[config.mk]
export PLATFORM = asap7
export DESIGN_NAME = cdb_scheduler_flat
export DESIGN_NICKNAME = d
export VERILOG_FILES = /design/src/rtl/cdb_scheduler_pkg.sv /design/src/rtl/cdb_scheduler_if.sv /design/src/rtl/cdb_scheduler_rr_pick.sv /design/src/rtl/cdb_scheduler.sv /design/src/flat_wrapper.sv
export SDC_FILE = /design/constraint.sdc
export NUM_CORES = 1
export LEC_CHECK = 0
export BUFFER_PORTS_ARGS = -buffer_cell BUFx2_ASAP7_75t_R
export CORE_MARGIN = 1
export CORE_UTILIZATION = 56
export CORNER = BC
export CTS_CLUSTER_DIAMETER = 20
export DETAILED_ROUTE_END_ITERATION = 6
export GPL_ROUTABILITY_DRIVEN = 1
export PLACE_DENSITY = 0.89
export SLEW_MARGIN = 20
export SYNTH_ARGS = -nofsm -noshare
export SYNTH_HDL_FRONTEND = slang
export SYNTH_SLANG_ARGS = --single-unit
[constraint.sdc]
# times in ps, capacitances in fF
create_clock -name clk -period 530 [get_ports clk]
set_clock_uncertainty 15 [all_clocks]
set_input_delay 53 -clock clk [delete_from_list [all_inputs] [get_ports clk]]
set_output_delay 53 -clock clk [all_outputs]
set_load 1 [all_outputs]
[src/rtl/cdb_scheduler_pkg.sv]
// Shared sizing and types for the common-data-bus scheduler and the functional-unit wrappers.
package cdb_scheduler_pkg;

  localparam int NREQ    = 4;
  localparam int DATA_W  = 32;
  localparam int LABEL_W = 4;
  localparam int PTR_W   = $clog2(NREQ);

  typedef logic [NREQ-1:0]  grant_t;
  typedef logic [PTR_W-1:0] ptr_t;

  // Round-robin successor; wraps NREQ-1 back to 0 so non-power-of-two NREQ also works.
  function automatic ptr_t ptr_next(input ptr_t p);
    return (p == ptr_t'(NREQ - 1)) ? '0 : p + 1'b1;
  endfunction

endpackage

[src/rtl/cdb_scheduler_if.sv]
// Result-posting handshake from the functional units plus the registered CDB broadcast.
interface cdb_scheduler_if;
  import cdb_scheduler_pkg::*;

  logic                      flush;
  logic [NREQ-1:0]           req_valid;
  logic [NREQ*DATA_W-1:0]    req_data;
  logic [NREQ*LABEL_W-1:0]   req_label;
  logic [NREQ-1:0]           req_ready;
  logic                      cdb_en;
  logic [DATA_W-1:0]         cdb_data;
  logic [LABEL_W-1:0]        cdb_label;
  grant_t                    cdb_grant;

  modport master (
    output flush, req_valid, req_data, req_label,
    input  req_ready, cdb_en, cdb_data, cdb_label, cdb_grant
  );

  modport slave (
    input  flush, req_valid, req_data, req_label,
    output req_ready, cdb_en, cdb_data, cdb_label, cdb_grant
  );

endinterface

[src/rtl/cdb_scheduler_rr_pick.sv]
// Rotate-priority picker: first full slot at or after the pointer, wrapping, as a one-hot win.
module rr_pick
  import cdb_scheduler_pkg::*;
(
  input  grant_t i_full,
  input  ptr_t   i_ptr,
  output grant_t o_win
);

  logic w_found;
  ptr_t w_idx;

  // NOTE: every variable written here gets a default first, so no path leaves one unassigned and no latch is inferred.
  always_comb begin
    o_win   = '0;
    w_found = 1'b0;
    w_idx   = i_ptr;
    for (int i = 0; i < NREQ; i++) begin
      if (!w_found && i_full[w_idx]) begin
        o_win[w_idx] = 1'b1;
        w_found      = 1'b1;
      end
      w_idx = ptr_next(w_idx);
    end
  end

endmodule

[src/rtl/cdb_scheduler.sv]
// Round-robin CDB scheduler: one holding slot per functional unit, one registered broadcast per cycle.
module cdb_scheduler
  import cdb_scheduler_pkg::*;
(
  input  logic            clk,
  input  logic            rst_n,
  cdb_scheduler_if.slave  bus
);

  grant_t              r_full;
  logic [DATA_W-1:0]   r_data  [NREQ];
  logic [LABEL_W-1:0]  r_label [NREQ];
  ptr_t                r_ptr;

  logic                r_cdb_en;
  logic [DATA_W-1:0]   r_cdb_data;
  logic [LABEL_W-1:0]  r_cdb_label;
  grant_t              r_cdb_grant;

  grant_t              w_win;
  grant_t              w_ready;
  grant_t              w_accept;
  logic                w_any;
  ptr_t                w_win_idx;
  logic [DATA_W-1:0]   w_win_data;
  logic [LABEL_W-1:0]  w_win_label;

  rr_pick u_pick (
    .i_full (r_full),
    .i_ptr  (r_ptr),
    .o_win  (w_win)
  );

  // A winning slot frees up this cycle, so it may be refilled on the same edge it drains.
  assign w_ready  = ~r_full | w_win;
  assign w_accept = bus.req_valid & w_ready & {NREQ{~bus.flush}};
  assign w_any    = |w_win;

  always_comb begin
    w_win_idx   = '0;
    w_win_data  = '0;
    w_win_label = '0;
    for (int i = 0; i < NREQ; i++) begin
      if (w_win[i]) begin
        w_win_idx   = ptr_t'(i);
        w_win_data  = r_data[i];
        w_win_label = r_label[i];
      end
    end
  end

  // NOTE: slot payload has no reset; it is only ever read while its full bit is set, and full is reset.
  always_ff @(posedge clk) begin
    for (int i = 0; i < NREQ; i++) begin
      if (w_accept[i]) begin
        r_data[i]  <= bus.req_data[i*DATA_W +: DATA_W];
        r_label[i] <= bus.req_label[i*LABEL_W +: LABEL_W];
      end
    end
  end

  // NOTE: sequential state uses non-blocking assignments so every register samples pre-edge values.
  always_ff @(posedge clk or negedge rst_n) begin
    if (!rst_n) begin
      r_full <= '0;
    end else if (bus.flush) begin
      r_full <= '0;
    end else begin
      r_full <= w_accept | (r_full & ~w_win);
    end
  end

  always_ff @(posedge clk or negedge rst_n) begin
    if (!rst_n) begin
      r_ptr       <= '0;
      r_cdb_en    <= 1'b0;
      r_cdb_grant <= '0;
      r_cdb_data  <= '0;
      r_cdb_label <= '0;
    end else if (bus.flush) begin
      r_ptr       <= '0;
      r_cdb_en    <= 1'b0;
      r_cdb_grant <= '0;
    end else if (w_any) begin
      r_ptr       <= ptr_next(w_win_idx);
      r_cdb_en    <= 1'b1;
      r_cdb_grant <= w_win;
      r_cdb_data  <= w_win_data;
      r_cdb_label <= w_win_label;
    end else begin
      r_cdb_en    <= 1'b0;
      r_cdb_grant <= '0;
    end
  end

  assign bus.req_ready = w_ready;
  assign bus.cdb_en    = r_cdb_en;
  assign bus.cdb_data  = r_cdb_data;
  assign bus.cdb_label = r_cdb_label;
  assign bus.cdb_grant = r_cdb_grant;

endmodule

[src/flat_wrapper.sv]
// flat-port wrapper written by rule: the top's interface ports become plain ports
module cdb_scheduler_flat import cdb_scheduler_pkg::*;
  (clk, rst_n, bus_flush, bus_req_valid, bus_req_data, bus_req_label, bus_req_ready, bus_cdb_en, bus_cdb_data, bus_cdb_label, bus_cdb_grant);
  cdb_scheduler_if bus_i ();
  input  logic clk;
  input  logic rst_n;
  input wire logic [$bits(bus_i.flush)-1:0] bus_flush;
  input wire logic [$bits(bus_i.req_valid)-1:0] bus_req_valid;
  input wire logic [$bits(bus_i.req_data)-1:0] bus_req_data;
  input wire logic [$bits(bus_i.req_label)-1:0] bus_req_label;
  output wire logic [$bits(bus_i.req_ready)-1:0] bus_req_ready;
  output wire logic [$bits(bus_i.cdb_en)-1:0] bus_cdb_en;
  output wire logic [$bits(bus_i.cdb_data)-1:0] bus_cdb_data;
  output wire logic [$bits(bus_i.cdb_label)-1:0] bus_cdb_label;
  output wire logic [$bits(bus_i.cdb_grant)-1:0] bus_cdb_grant;
  assign bus_i.flush = bus_flush;
  assign bus_i.req_valid = bus_req_valid;
  assign bus_i.req_data = bus_req_data;
  assign bus_i.req_label = bus_req_label;
  assign bus_req_ready = bus_i.req_ready;
  assign bus_cdb_en = bus_i.cdb_en;
  assign bus_cdb_data = bus_i.cdb_data;
  assign bus_cdb_label = bus_i.cdb_label;
  assign bus_cdb_grant = bus_i.cdb_grant;
  cdb_scheduler u_core (.clk(clk), .rst_n(rst_n), .bus(bus_i));
endmodule
==> results.txt, run 1 <==
----------------------------------------------------
[Power]
  Leakage ... approximately 78 nW
  Power per unit of standard cell area ... 10700 nW/um^2
  Maximum vdd ir drop ... 3.38 mV

[Cells and area]
  Fillers ... 1004
  Post-route cell area ... 148 sq um
  Net count of the finished layout ... 1309
  Area growth, synth to finish ... 21.2%
  Antenna cells ... 0
  Share of post-route cells with drive strength above 1 ... roughly 45%

[Synthesis]
  Sequential cell area fraction in the yosys report ... 49.1%
  Register bit total from synthesis ... 191
  Post-synthesis share of cell area spent on and, or, nand and nor gates ... 6.63%
  Count of cell types in the netlist ... 31
  Cell count after synthesis ... slightly below 900
  Adder-cell share of the synthesized area ... 0%
  Netlist Area Pre-Place ... ~120 sq um
  Combinational family with the most area after synthesis ... compound AO/OA/AOI/OAI gates
  Average size of a mapped cell ... about 0.14 sq um
  Synthesized-area fraction occupied by ao, oa, aoi and oai cells ... 32.6%
  Xor/xnor cell area share of the yosys netlist ... less than 1%
  Top_reg_cell synth ... DFFHQNx1_ASAP7_75t_R
  Count of warnings emitted by yosys ... 1
  Proportion of synthesized flip-flops having asynchronous set or reset ... 24.6%

[Routing]
  Via-to-Cell Ratio ... 7.30
  Average detailed-routed wire length per instance ... around 2.2 microns
  Detailed-routing wirelength on M2 ... 971 microns
  Length of the first detailed-routing pass in iterations ... 4
  Routed vias ... about 9300
  Routed wire length on M3 ... 1.33 mm
  Initial detailed-routing violation count ... 243
  Final routed DRC violation total ... 0
  Highest metal layer used by the detailed router ... M5
  Total length of routed M4 wires ... ~400 microns
  Residual antenna-violating net count after detailed routing ... 0
  Total Routed Length ... 2.84 mm

[GRT]
  Largest net degree at the start of global routing ... 73
  Overall global routing resource usage ... 12.1%
  Wire length of the first global-routing pass ... 4.33 mm
  Vias in the first global route ... around 8500
  Final global-route overflow total ... 0

[Timing]
  Max Transition Viols Final ... 0
  Worst-case hold slack ... about 0.073 ps
  Setup violations, final ... 0
  Slew of the pin with the lowest slew margin ... 207 ps
  Setup repair after global routing missed its margin ... no
  Fmax ... 2.65 GHz
  Fin. Hold Viols ... 0
  Final total negative setup slack ... 0 ps
  Max-Slew Margin vs Limit ... 35.4%
  Min Clock Period, post-route ... 377 ps
  Post-route fraction of the period consumed by the critical path ... 71.1%

[Placement]
  Area after DPL ... 135 sq um
  Placer Congestion ... 0.563
  Detail Placement HPWL ... 1.90 mm
  Port Buffers ... 195

[Critical path]
  Element type at the critical path start ... flop
  Length in cells of the worst reg-to-reg path ... 7
  Crit-path slowest cell ... AO211x2_ASAP7_75t_R
  Setup slack of the most critical reg-to-reg path ... 162 ps
  Count of buffer and inverter cells on the critical path ... 3
  Max FO, Critical Path ... 42
  Endpoint type of the worst setup path ... primary output
  CP Data Arrival Time ... between 300 and 400 ps
  Biggest cell delay along the critical path ... ~55 ps
  CP required ... 462 ps
  Cells along the critical path ... BUFx3, INVx1, AO21x1, AO211x2, NAND2x1, BUFx2
  Reg-to-reg critical path endpoint ... u_core.r_data[0][17]$_DFFE_PP_
  Launch instance of the worst register-to-register path ... u_core.r_full[3]$_DFF_PN0_
  Cell family with the largest share of critical-path delay ... buffers and inverters
  Worst Setup Path Type ... reg -> out

[Floorplan]
  Placeable Area ... about 210 sq um
  Number of placement rows ... between 50 and 60
  Starting utilization of the core area ... 56.8%
  I/O pin cnt ... 196
  Vertical extent of the die ... 16.7 microns
  X dimension of the die ... 16.7 microns
  Overall die area ... 280 sq um

[Flow run]
  Total of max-cap violations ... 0

[CTS]
  TritonCTS Sinks ... 191
  Clock insertion delay at the later pin of the skew report ... 64 ps
  Cells resized by post-CTS repair ... 0
  Total clock buffers created by CTS ... 17
  H-tree depth reported by CTS ... 4
  Buffer type at the clock tree root ... BUFx4_ASAP7_75t_R
  TritonCTS clock tree ... done
  Clock Tree Buf Depth ... 2
  Clock slew at reported path FFs ... 14 ps

[Run status]
  Result of the run ... complete, no violations

[Hold path]
  Class of the worst hold path ... in -> async

----------------------------------------------------
## layout make-up
cell class / count / area (sq um) / area share, %
timing repair buffer: 299 / 21.9 / 14.8
tap: 108 / 3.15 / 2.14
clock inverter: 9 / 0.846 / 0.573
tie: 47 / 2.06 / 1.39
multi-input combinational: 440 / 47.9 / 32.5
clock buffer: 23 / 4.69 / 3.18
inverter: 162 / 7.16 / 4.85
sequential: 191 / 59.8 / 40.5
## cells in the mapped netlist (2+ instances only)
cell | instances | area, sq um
AND2x2_ASAP7_75t_R | 5 | 0.437
AND3x1_ASAP7_75t_R | 37 | 3.24
AND4x1_ASAP7_75t_R | 2 | 0.204
AO211x2_ASAP7_75t_R | 2 | 0.467
AO21x1_ASAP7_75t_R | 116 | 10.1
AO21x2_ASAP7_75t_R | 30 | 3.06
AOI211x1_ASAP7_75t_R | 3 | 0.525
AOI21x1_ASAP7_75t_R | 5 | 0.583
AOI22x1_ASAP7_75t_R | 36 | 5.25
BUFx12f_ASAP7_75t_R | 4 | 1.05
BUFx2_ASAP7_75t_R | 44 | 3.21
BUFx3_ASAP7_75t_R | 16 | 1.40
BUFx4f_ASAP7_75t_R | 5 | 0.583
BUFx6f_ASAP7_75t_R | 4 | 0.583
DFFASRHQNx1_ASAP7_75t_R | 47 | 17.8
DFFHQNx1_ASAP7_75t_R | 144 | 42.0
INVx1_ASAP7_75t_R | 159 | 6.95
INVx3_ASAP7_75t_R | 2 | 0.146
NAND2x1_ASAP7_75t_R | 8 | 0.700
NOR2x1_ASAP7_75t_R | 38 | 3.32
OA211x2_ASAP7_75t_R | 72 | 8.40
OA21x2_ASAP7_75t_R | 41 | 4.18
OA222x2_ASAP7_75t_R | 36 | 6.30
OAI21x1_ASAP7_75t_R | 4 | 0.467
## placed cells by master (no fill, tap or decap), types with 2 or more instances in the layout
cell type	Yosys	layout
AOI211x1_ASAP7_75t_R	3	3
AOI21x1_ASAP7_75t_R	5	5
INVx3_ASAP7_75t_R	2	6
INVx1_ASAP7_75t_R	159	159
BUFx10_ASAP7_75t_R	0	16
BUFx2_ASAP7_75t_R	44	294
DFFASRHQNx1_ASAP7_75t_R	47	47
OAI21x1_ASAP7_75t_R	4	4
TIEHIx1_ASAP7_75t_R	1	47
NAND2x1_ASAP7_75t_R	8	8
AO211x2_ASAP7_75t_R	2	2
AO21x1_ASAP7_75t_R	116	116
OA211x2_ASAP7_75t_R	72	72
AND2x2_ASAP7_75t_R	5	5
AO21x2_ASAP7_75t_R	30	30
INVx5_ASAP7_75t_R	0	2
OA21x2_ASAP7_75t_R	41	41
INVx6_ASAP7_75t_R	0	3
NOR2x1_ASAP7_75t_R	38	38
DFFHQNx1_ASAP7_75t_R	144	144
OA222x2_ASAP7_75t_R	36	36
BUFx12_ASAP7_75t_R	0	3
AND4x1_ASAP7_75t_R	2	2
AOI22x1_ASAP7_75t_R	36	36
AND3x1_ASAP7_75t_R	37	37
BUFx3_ASAP7_75t_R	16	6
## stage by stage
stage	cells	utilization [%]	setup slack [ps]	total power, W
after floorplan	913	-	315	0.00102
after global placement	1149	63.0	180	0.00110
after detailed placement	1149	63.0	175	0.00110
after CTS	1272	68.6	159	0.00158
after global routing	1279	68.9	146	0.00162
final	1279	68.9	153	0.00158
## worst register-to-register path, stage delays in order (launching register included)
cell and delay (ps):
DFFASRHQNx1_ASAP7_75t_R 39, BUFx3_ASAP7_75t_R 34, INVx1_ASAP7_75t_R 35, AO221x2_ASAP7_75t_R 74
AOI211x1_ASAP7_75t_R 34, BUFx3_ASAP7_75t_R 64, NOR2x1_ASAP7_75t_R 47, AO21x2_ASAP7_75t_R 17
## repair_timing
item                      4_1_cts  5_1_grt
hold endpoints to repair       78        7
hold buffers                   91        7
setup buffers                   0        0
## logic make-up after synthesis
logic type / Yosys count
other cells: 1
buf+inv: 235
flops: 191
xor+xnor: 1
simple gates: 92
compound gates: 347
## registers in the layout, summed over array words and instances (netlist names)
name,count
u_core.r_data,128
u_core.bus.cdb_data,32
u_core.r_label,16
u_core.bus.cdb_grant,4
u_core.bus.cdb_label,4
u_core.r_full,4
u_core.r_ptr,2
u_core.bus.cdb_en,1
## power by group
part / total, W / internal [W] / leakage, nW / switching [W]
clock network: 0.000470 / 0.000259 / 5.13 / 0.000211
registers: 0.000746 / 0.000674 / 28.0 / 0.0000724
logic: 0.000364 / 0.000196 / 45.4 / 0.000168
total: 0.00158 / 0.00113 / 78.4 / 0.000452
## metal layers
layer	vias up	global-route usage, %
M3	811	23.0
M7	-	0
M6	0	0
M5	0	4.47
M2	4845	28.1
M1	3525	-
M4	158	4.05
## worst max path at each step
| stage | startpoint | endpoint | slack, ps | cells past startpoint |
|---|---|---|---|---|
| 2_1_floorplan | u_core.r_full[2]$_DFF_PN0_ | bus_req_ready[1] | 315 | 5 |
| 3_3_place_gp | u_core.r_full[3]$_DFF_PN0_ | u_core.r_data[0][8]$_DFFE_PP_ | 180 | 7 |
| 3_5_place_dp | u_core.r_full[3]$_DFF_PN0_ | u_core.r_data[0][18]$_DFFE_PP_ | 175 | 6 |
| 4_1_cts | u_core.r_full[3]$_DFF_PN0_ | bus_req_ready[1] | 159 | 6 |
| 5_1_grt | u_core.r_full[3]$_DFF_PN0_ | bus_req_ready[1] | 146 | 6 |
| 6_report | u_core.r_full[3]$_DFF_PN0_ | bus_req_ready[1] | 153 | 6 |
No activity file was read; power rests on OpenSTA's default activity.
==> inputs of run 2 (changes only) <==
- clock period: 530 -> 360 ps (I/O delays scaled with it)
==> run 2 against run 1 <==
Via count rose by 12%. Final area rose by 9.6%. Global-route usage rose by 0.90 points. Die area did not move. Critical path type unchanged.
==> results.txt, run 2 (synthesis results as in run 1) <==
----------------------------------------------------
[Placement]
  Setup slack after placement ... 75.1 ps
  Detail Placement HPWL ... between 1.5 and 2 mm
  Port Buffers ... 195
  Placer Congestion ... 0.575
  Area after DPL ... 136 sq um

[Timing]
  Final total negative setup slack ... 0 ps
  Fin. Hold Viols ... 0
  Worst-case setup margin in the final layout ... 21.1 ps
  Slew of the pin with the lowest slew margin ... 163 ps
  Setup repair after global routing missed its margin ... no
  Post-route fraction of the period consumed by the critical path ... 94.1%
  Min Clock Period, post-route ... 339 ps
  Fmax ... ~3.0 GHz
  Setup violations, final ... 0
  Max-Slew Margin vs Limit ... 49.0%
  Max Transition Viols Final ... 0

[GRT]
  Wire length of the first global-routing pass ... between 4 and 5 mm
  Final global-route overflow total ... 0
  Vias in the first global route ... 9462
  Largest net degree at the start of global routing ... 73
  Overall global routing resource usage ... 13.0%

[CTS]
  Total clock buffers created by CTS ... 17
  Clock slew at reported path FFs ... 14 ps
  H-tree depth reported by CTS ... 4
  Clock Tree Buf Depth ... 2
  TritonCTS Sinks ... 191
  TritonCTS clock tree ... done
  Clock insertion delay at the later pin of the skew report ... between 60 and 70 ps
  Buffer type at the clock tree root ... BUFx4_ASAP7_75t_R

[Cells and area]
  FF+latch area ... 59.8 sq um
  Share of post-route cells with drive strength above 1 ... 52.4%
  Most common cell after layout, fill and taps aside ... BUFx2_ASAP7_75t_R
  Highest-count cells in the layout ignoring fill and taps ... BUFx2_ASAP7_75t_R, INVx1_ASAP7_75t_R, DFFHQNx1_ASAP7_75t_R, AO21x1_ASAP7_75t_R, OA211x2_ASAP7_75t_R
  Max FFs per register ... 128
  Area of the multi-input gates ... roughly 48 sq um
  Fillers ... 866
  Net count of the finished layout ... 1502
  Largest register by flop count ... u_core.r_data
  Area growth, synth to finish ... 32.8%
  Post-route cell area ... about 160 sq um
  Antenna cells ... 0

[Critical path]
  Max FO, Critical Path ... 42
  Element type at the critical path start ... flop
  Launch instance of the worst register-to-register path ... u_core.r_ptr[0]$_DFFE_PN0P_
  Endpoint type of the worst setup path ... primary output
  Count of buffer and inverter cells on the critical path ... 3
  Cell family with the largest share of critical-path delay ... compound AO/OA/AOI/OAI gates
  CP required ... roughly 310 ps
  Cells along the critical path ... BUFx6f, INVx1, AO21x1, AO211x2, NAND2x1, BUFx2
  Crit-path slowest cell ... AO211x2_ASAP7_75t_R
  CP Data Arrival Time ... 288 ps
  Biggest cell delay along the critical path ... 53 ps
  Critical path launch point ... u_core.r_full[3]$_DFF_PN0_
  Worst Setup Path Type ... reg -> out

[Power]
  Maximum vdd ir drop ... 5.25 mV
  Clk pwr share ... 28.1%
  Leakage ... around 87 nW
  Power per unit of standard cell area ... ~15000 nW/um^2
  Switching part of the total ... 29.3%
  Register share of total power ... 46.3%
  Total internal power ... between 0.0015 and 0.002 W
  Fraction of power consumed by combinational cells ... 25.5%
  Net switching power figure ... 0.000695 W

[Routing]
  Length of the first detailed-routing pass in iterations ... 4
  Total Routed Length ... ~3.1 mm
  Average detailed-routed wire length per instance ... 2.14 microns
  Via-to-Cell Ratio ... 7.12
  Residual antenna-violating net count after detailed routing ... 0
  Routed vias ... 10500
  Final routed DRC violation total ... 0
  Initial detailed-routing violation count ... 342

[Floorplan]
  X dimension of the die ... 16.7 microns
  Starting utilization of the core area ... between 50% and 60%
  Vertical extent of the die ... between 15 and 20 microns
  Placeable Area ... approximately 210 sq um
  Number of placement rows ... 54
  Overall die area ... 280 sq um
  I/O pin cnt ... a little under 200

[Flow run]
  Total of max-cap violations ... 0

[Hold path]
  Hold wc startpoint ... bus_req_data[72]
  Class of the worst hold path ... in -> reg

[Run status]
  Result of the run ... complete, no violations

----------------------------------------------------
-- run 2: worst reg2reg max path, stage delays in order (launching register included) --
cell                     delay, ps
DFFASRHQNx1_ASAP7_75t_R         71
XOR2x1_ASAP7_75t_R              28
AO221x2_ASAP7_75t_R             48
AOI211x1_ASAP7_75t_R            29
BUFx6f_ASAP7_75t_R              41
NOR2x1_ASAP7_75t_R              32
AO21x2_ASAP7_75t_R              16
BUFx2_ASAP7_75t_R               14
-- run 2: power groups by stage --
stage                     clock network, W  registers (W)  logic [W]
final                             0.000669        0.00110   0.000607
after global routing              0.000689        0.00111   0.000630
after CTS                         0.000667        0.00110   0.000584
after detailed placement                 0        0.00112   0.000506
after global placement                   0        0.00112   0.000499
after floorplan                          0        0.00110   0.000408
-- run 2: final timing paths --
kind | to | slack [ps] | depth (start not counted)
max in group asynchronous | u_core.bus.cdb_grant[2]$_DFF_PN0_ | 262 | 4
min | u_core.r_data[2][8]$_DFFE_PP_ | 1 | 5
min reg2reg | u_core.bus.cdb_data[19]$_DFFE_PN0P_ | 23 | 1
max | bus_req_ready[1] | 21 | 6
max reg2reg | u_core.r_data[0][21]$_DFFE_PP_ | 58 | 7
min in group asynchronous | u_core.bus.cdb_data[8]$_DFFE_PN0P_ | 7 | 3
-- run 2: final cells by class --
| class | count | area share (%) |
|---|---|---|
| Sequential cell | 191 | 37.0 |
| Multi-Input combinational cell | 440 | 29.6 |
| Timing Repair Buffer | 492 | 22.5 |
| Inverter | 162 | 4.43 |
| Clock buffer | 22 | 2.68 |
| Tap cell | 108 | 1.95 |
| Tie cell | 47 | 1.27 |
| Clock inverter | 10 | 0.577 |
-- run 2: layer usage --
metal / wire length [microns] / track usage (%)
M2: 1040 / 29.6
M3: 1500 / 25.6
M4: 436 / 4.31
M5: 161 / 4.35
M6: 0 / 0
M7: 0 / 0
-- run 2: what timing repair did --
action,in CTS,in global routing
gates resized for setup,0,0
endpoints found under the hold margin,198,44
hold buffers,239,44
setup buffers,0,0
-- run 2: stage by stage --
step / utilization, % / cells / hold WS [ps] / power [W]
after floorplan: - / 913 / 4.10 / 0.00151
after global placement: 63.4 / 1157 / 23.2 / 0.00161
after detailed placement: 63.4 / 1157 / 23.4 / 0.00162
after CTS: 74.0 / 1428 / -8.55 / 0.00235
after global routing: 75.5 / 1472 / -0.0653 / 0.00243
final: 75.5 / 1472 / 1.02 / 0.00238
==> inputs of run 3 (changes only) <==
- REMOVE_ABC_BUFFERS: not set -> 1
==> run 3 against run 2 <==
Die area did not move. Cell count decreased by 0.20%. Via count up 2.5%. Sequential cell count stayed put. Utilization is 0.48 points higher. Routed wire length is 9.4% higher. Setup slack worse by 5.5 ps. Fmax decreased by 1.6%. Final area up 0.64%.
==> results.txt, run 3 (synthesis results as in run 1) <==
----------------------------------------------------
[CTS]
  TritonCTS Sinks ... 191
  Clock insertion delay at the later pin of the skew report ... 64 ps
  TritonCTS clock tree ... done
  Count of hold buffers inserted by post-cts repair ... roughly 240
  H-tree depth reported by CTS ... 4
  Buffer count from post-CTS setup fixing ... 0
  Clock slew at reported path FFs ... 15 ps
  Cells resized by post-CTS repair ... 0
  Clock Tree Buf Depth ... 2
  Total clock buffers created by CTS ... 17
  Buffer type at the clock tree root ... BUFx4_ASAP7_75t_R

[Timing]
  Max-Slew Margin vs Limit ... a little over two fifths
  Slew of the pin with the lowest slew margin ... ~190 ps
  Setup violations, final ... 0
  Fmax ... between 2 and 3 GHz
  Worst-case hold slack ... 0.343 ps
  Fin. Hold Viols ... 0
  Setup repair after global routing missed its margin ... no
  Post-route fraction of the period consumed by the critical path ... 95.7%
  Max Transition Viols Final ... 0
  Min Clock Period, post-route ... 344 ps

[Cells and area]
  Largest register by flop count ... u_core.r_data
  Share of post-route cells with drive strength above 1 ... 52.3%
  Count of non-filler cells in the finished layout ... 1469
  Antenna cells ... 0
  Max FFs per register ... 128
  Net count of the finished layout ... 1499
  Util after Layout ... 76.0%
  Most common cell after layout, fill and taps aside ... BUFx2_ASAP7_75t_R
  Highest-count cells in the layout ignoring fill and taps ... BUFx2_ASAP7_75t_R, INVx1_ASAP7_75t_R, DFFHQNx1_ASAP7_75t_R, AO21x1_ASAP7_75t_R, OA211x2_ASAP7_75t_R
  Post-route cell area ... 163 sq um
  Fillers ... 876
  Area growth, synth to finish ... 33.6%

[Critical path]
  Count of buffer and inverter cells on the critical path ... 2
  Total number of cells along the worst setup path ... 4
  Cells along the critical path ... BUFx3, AO211x2, NAND2x1, BUFx2
  Setup slack of the most critical reg-to-reg path ... between 30 and 40 ps
  Crit-path slowest cell ... DFFASRHQNx1_ASAP7_75t_R
  Biggest cell delay along the critical path ... 75 ps
  Element type at the critical path start ... flop
  CP required ... 309 ps
  Endpoint type of the worst setup path ... primary output
  Max FO, Critical Path ... 39
  CP Data Arrival Time ... 293 ps
  Length in cells of the worst reg-to-reg path ... 6
  Worst Setup Path Type ... reg -> out
  Cell family with the largest share of critical-path delay ... flip-flops

[Routing]
  Length of the first detailed-routing pass in iterations ... 4
  Via-to-Cell Ratio ... 7.32
  Residual antenna-violating net count after detailed routing ... 0
  Final routed DRC violation total ... 0
  Routed vias ... 10800
  Initial detailed-routing violation count ... 247
  Average detailed-routed wire length per instance ... around 2.3 microns
  Total Routed Length ... approximately 3.4 mm

[Hold path]
  Worst hold stages ... 4
  Class of the worst hold path ... in -> reg

[Placement]
  Port Buffers ... 195
  Placer Congestion ... 0.553
  Number of placed instances with taps included ... 1161
  Detail Placement HPWL ... 1.89 mm
  Area after DPL ... ~140 sq um

[Flow run]
  Total of max-cap violations ... 0

[GRT]
  Wire length of the first global-routing pass ... 5.09 mm
  Vias in the first global route ... 10100
  Final global-route overflow total ... 0
  Overall global routing resource usage ... 14.2%
  Largest net degree at the start of global routing ... 48

[Floorplan]
  Number of placement rows ... 54
  X dimension of the die ... between 15 and 20 microns
  Placeable Area ... 214 sq um
  Vertical extent of the die ... between 15 and 20 microns
  I/O pin cnt ... roughly 200
  Overall die area ... 280 sq um
  Starting utilization of the core area ... 56.8%

[Power]
  Maximum vdd ir drop ... between 5 and 6 mV
  Leakage ... between 80 and 90 nW
  Power per unit of standard cell area ... 15200 nW/um^2
  Overall Power ... 0.00247 W

[Run status]
  Result of the run ... complete, no violations

----------------------------------------------------
-- run 3: worst register-to-register path: stages (launching register included) --
cell and delay, ps:
DFFASRHQNx1_ASAP7_75t_R 71, XOR2x1_ASAP7_75t_R 29, AO221x2_ASAP7_75t_R 48, AOI211x1_ASAP7_75t_R 35, BUFx3_ASAP7_75t_R 34, AO21x2_ASAP7_75t_R 72, BUFx2_ASAP7_75t_R 15
-- run 3: where the power goes --
group	switching (W)	internal [W]	total, W	leakage [nW]
clock	0.000316	0.000440	0.000756	5.75
combinational	0.000275	0.000338	0.000613	54.5
sequential	0.000106	0.000991	0.00110	28.0
total	0.000697	0.00177	0.00247	88.2
-- run 3: area by class of cell --
type                    count  area, sq um  area share [%]
flip-flops and latches    191         59.8            36.8
multi-input cells         440         47.9            29.4
repair buffers            489         36.1            22.2
inverters                 162         7.16            4.40
clock buffers              26         5.48            3.37
well taps                 108         3.15            1.94
tie cells                  47         2.06            1.26
clock inverters             6         1.04           0.636
-- run 3: worst paths after layout --
kind | start | to
min reg2reg | u_core.bus.cdb_data[30]$_DFFE_PN0P_ | u_core.bus.cdb_data[30]$_DFFE_PN0P_
max reg2reg | u_core.r_ptr[0]$_DFFE_PN0P_ | u_core.r_data[0][14]$_DFFE_PP_
min | bus_flush | u_core.r_ptr[0]$_DFFE_PN0P_
min in group asynchronous | rst_n | u_core.bus.cdb_en$_DFF_PN0_
max | u_core.r_full[1]$_DFF_PN0_ | bus_req_ready[1]
max in group asynchronous | rst_n | u_core.bus.cdb_data[2]$_DFFE_PN0P_
-- run 3: through the flow --
step                      setup WS [ps]  TNS, ps
final                              15.6        0
after global routing               7.80        0
after CTS                          20.0        0
after detailed placement           68.7        0
after global placement             74.3        0
after floorplan                    -236   -12595
-- run 3: routing by layer --
metal  wire [microns]  track usage (%)  vias to the layer above  part of all wire, %
M4                505             4.03                      187                   15
M5                172             4.68                        0                  5.0
M6                  0                0                        0                    0
M3               1750             30.2                     1075                   51
M7                  0                0                        -                    0
M2               1010             30.4                     5586                   29
M1                  -                -                     3903                    -
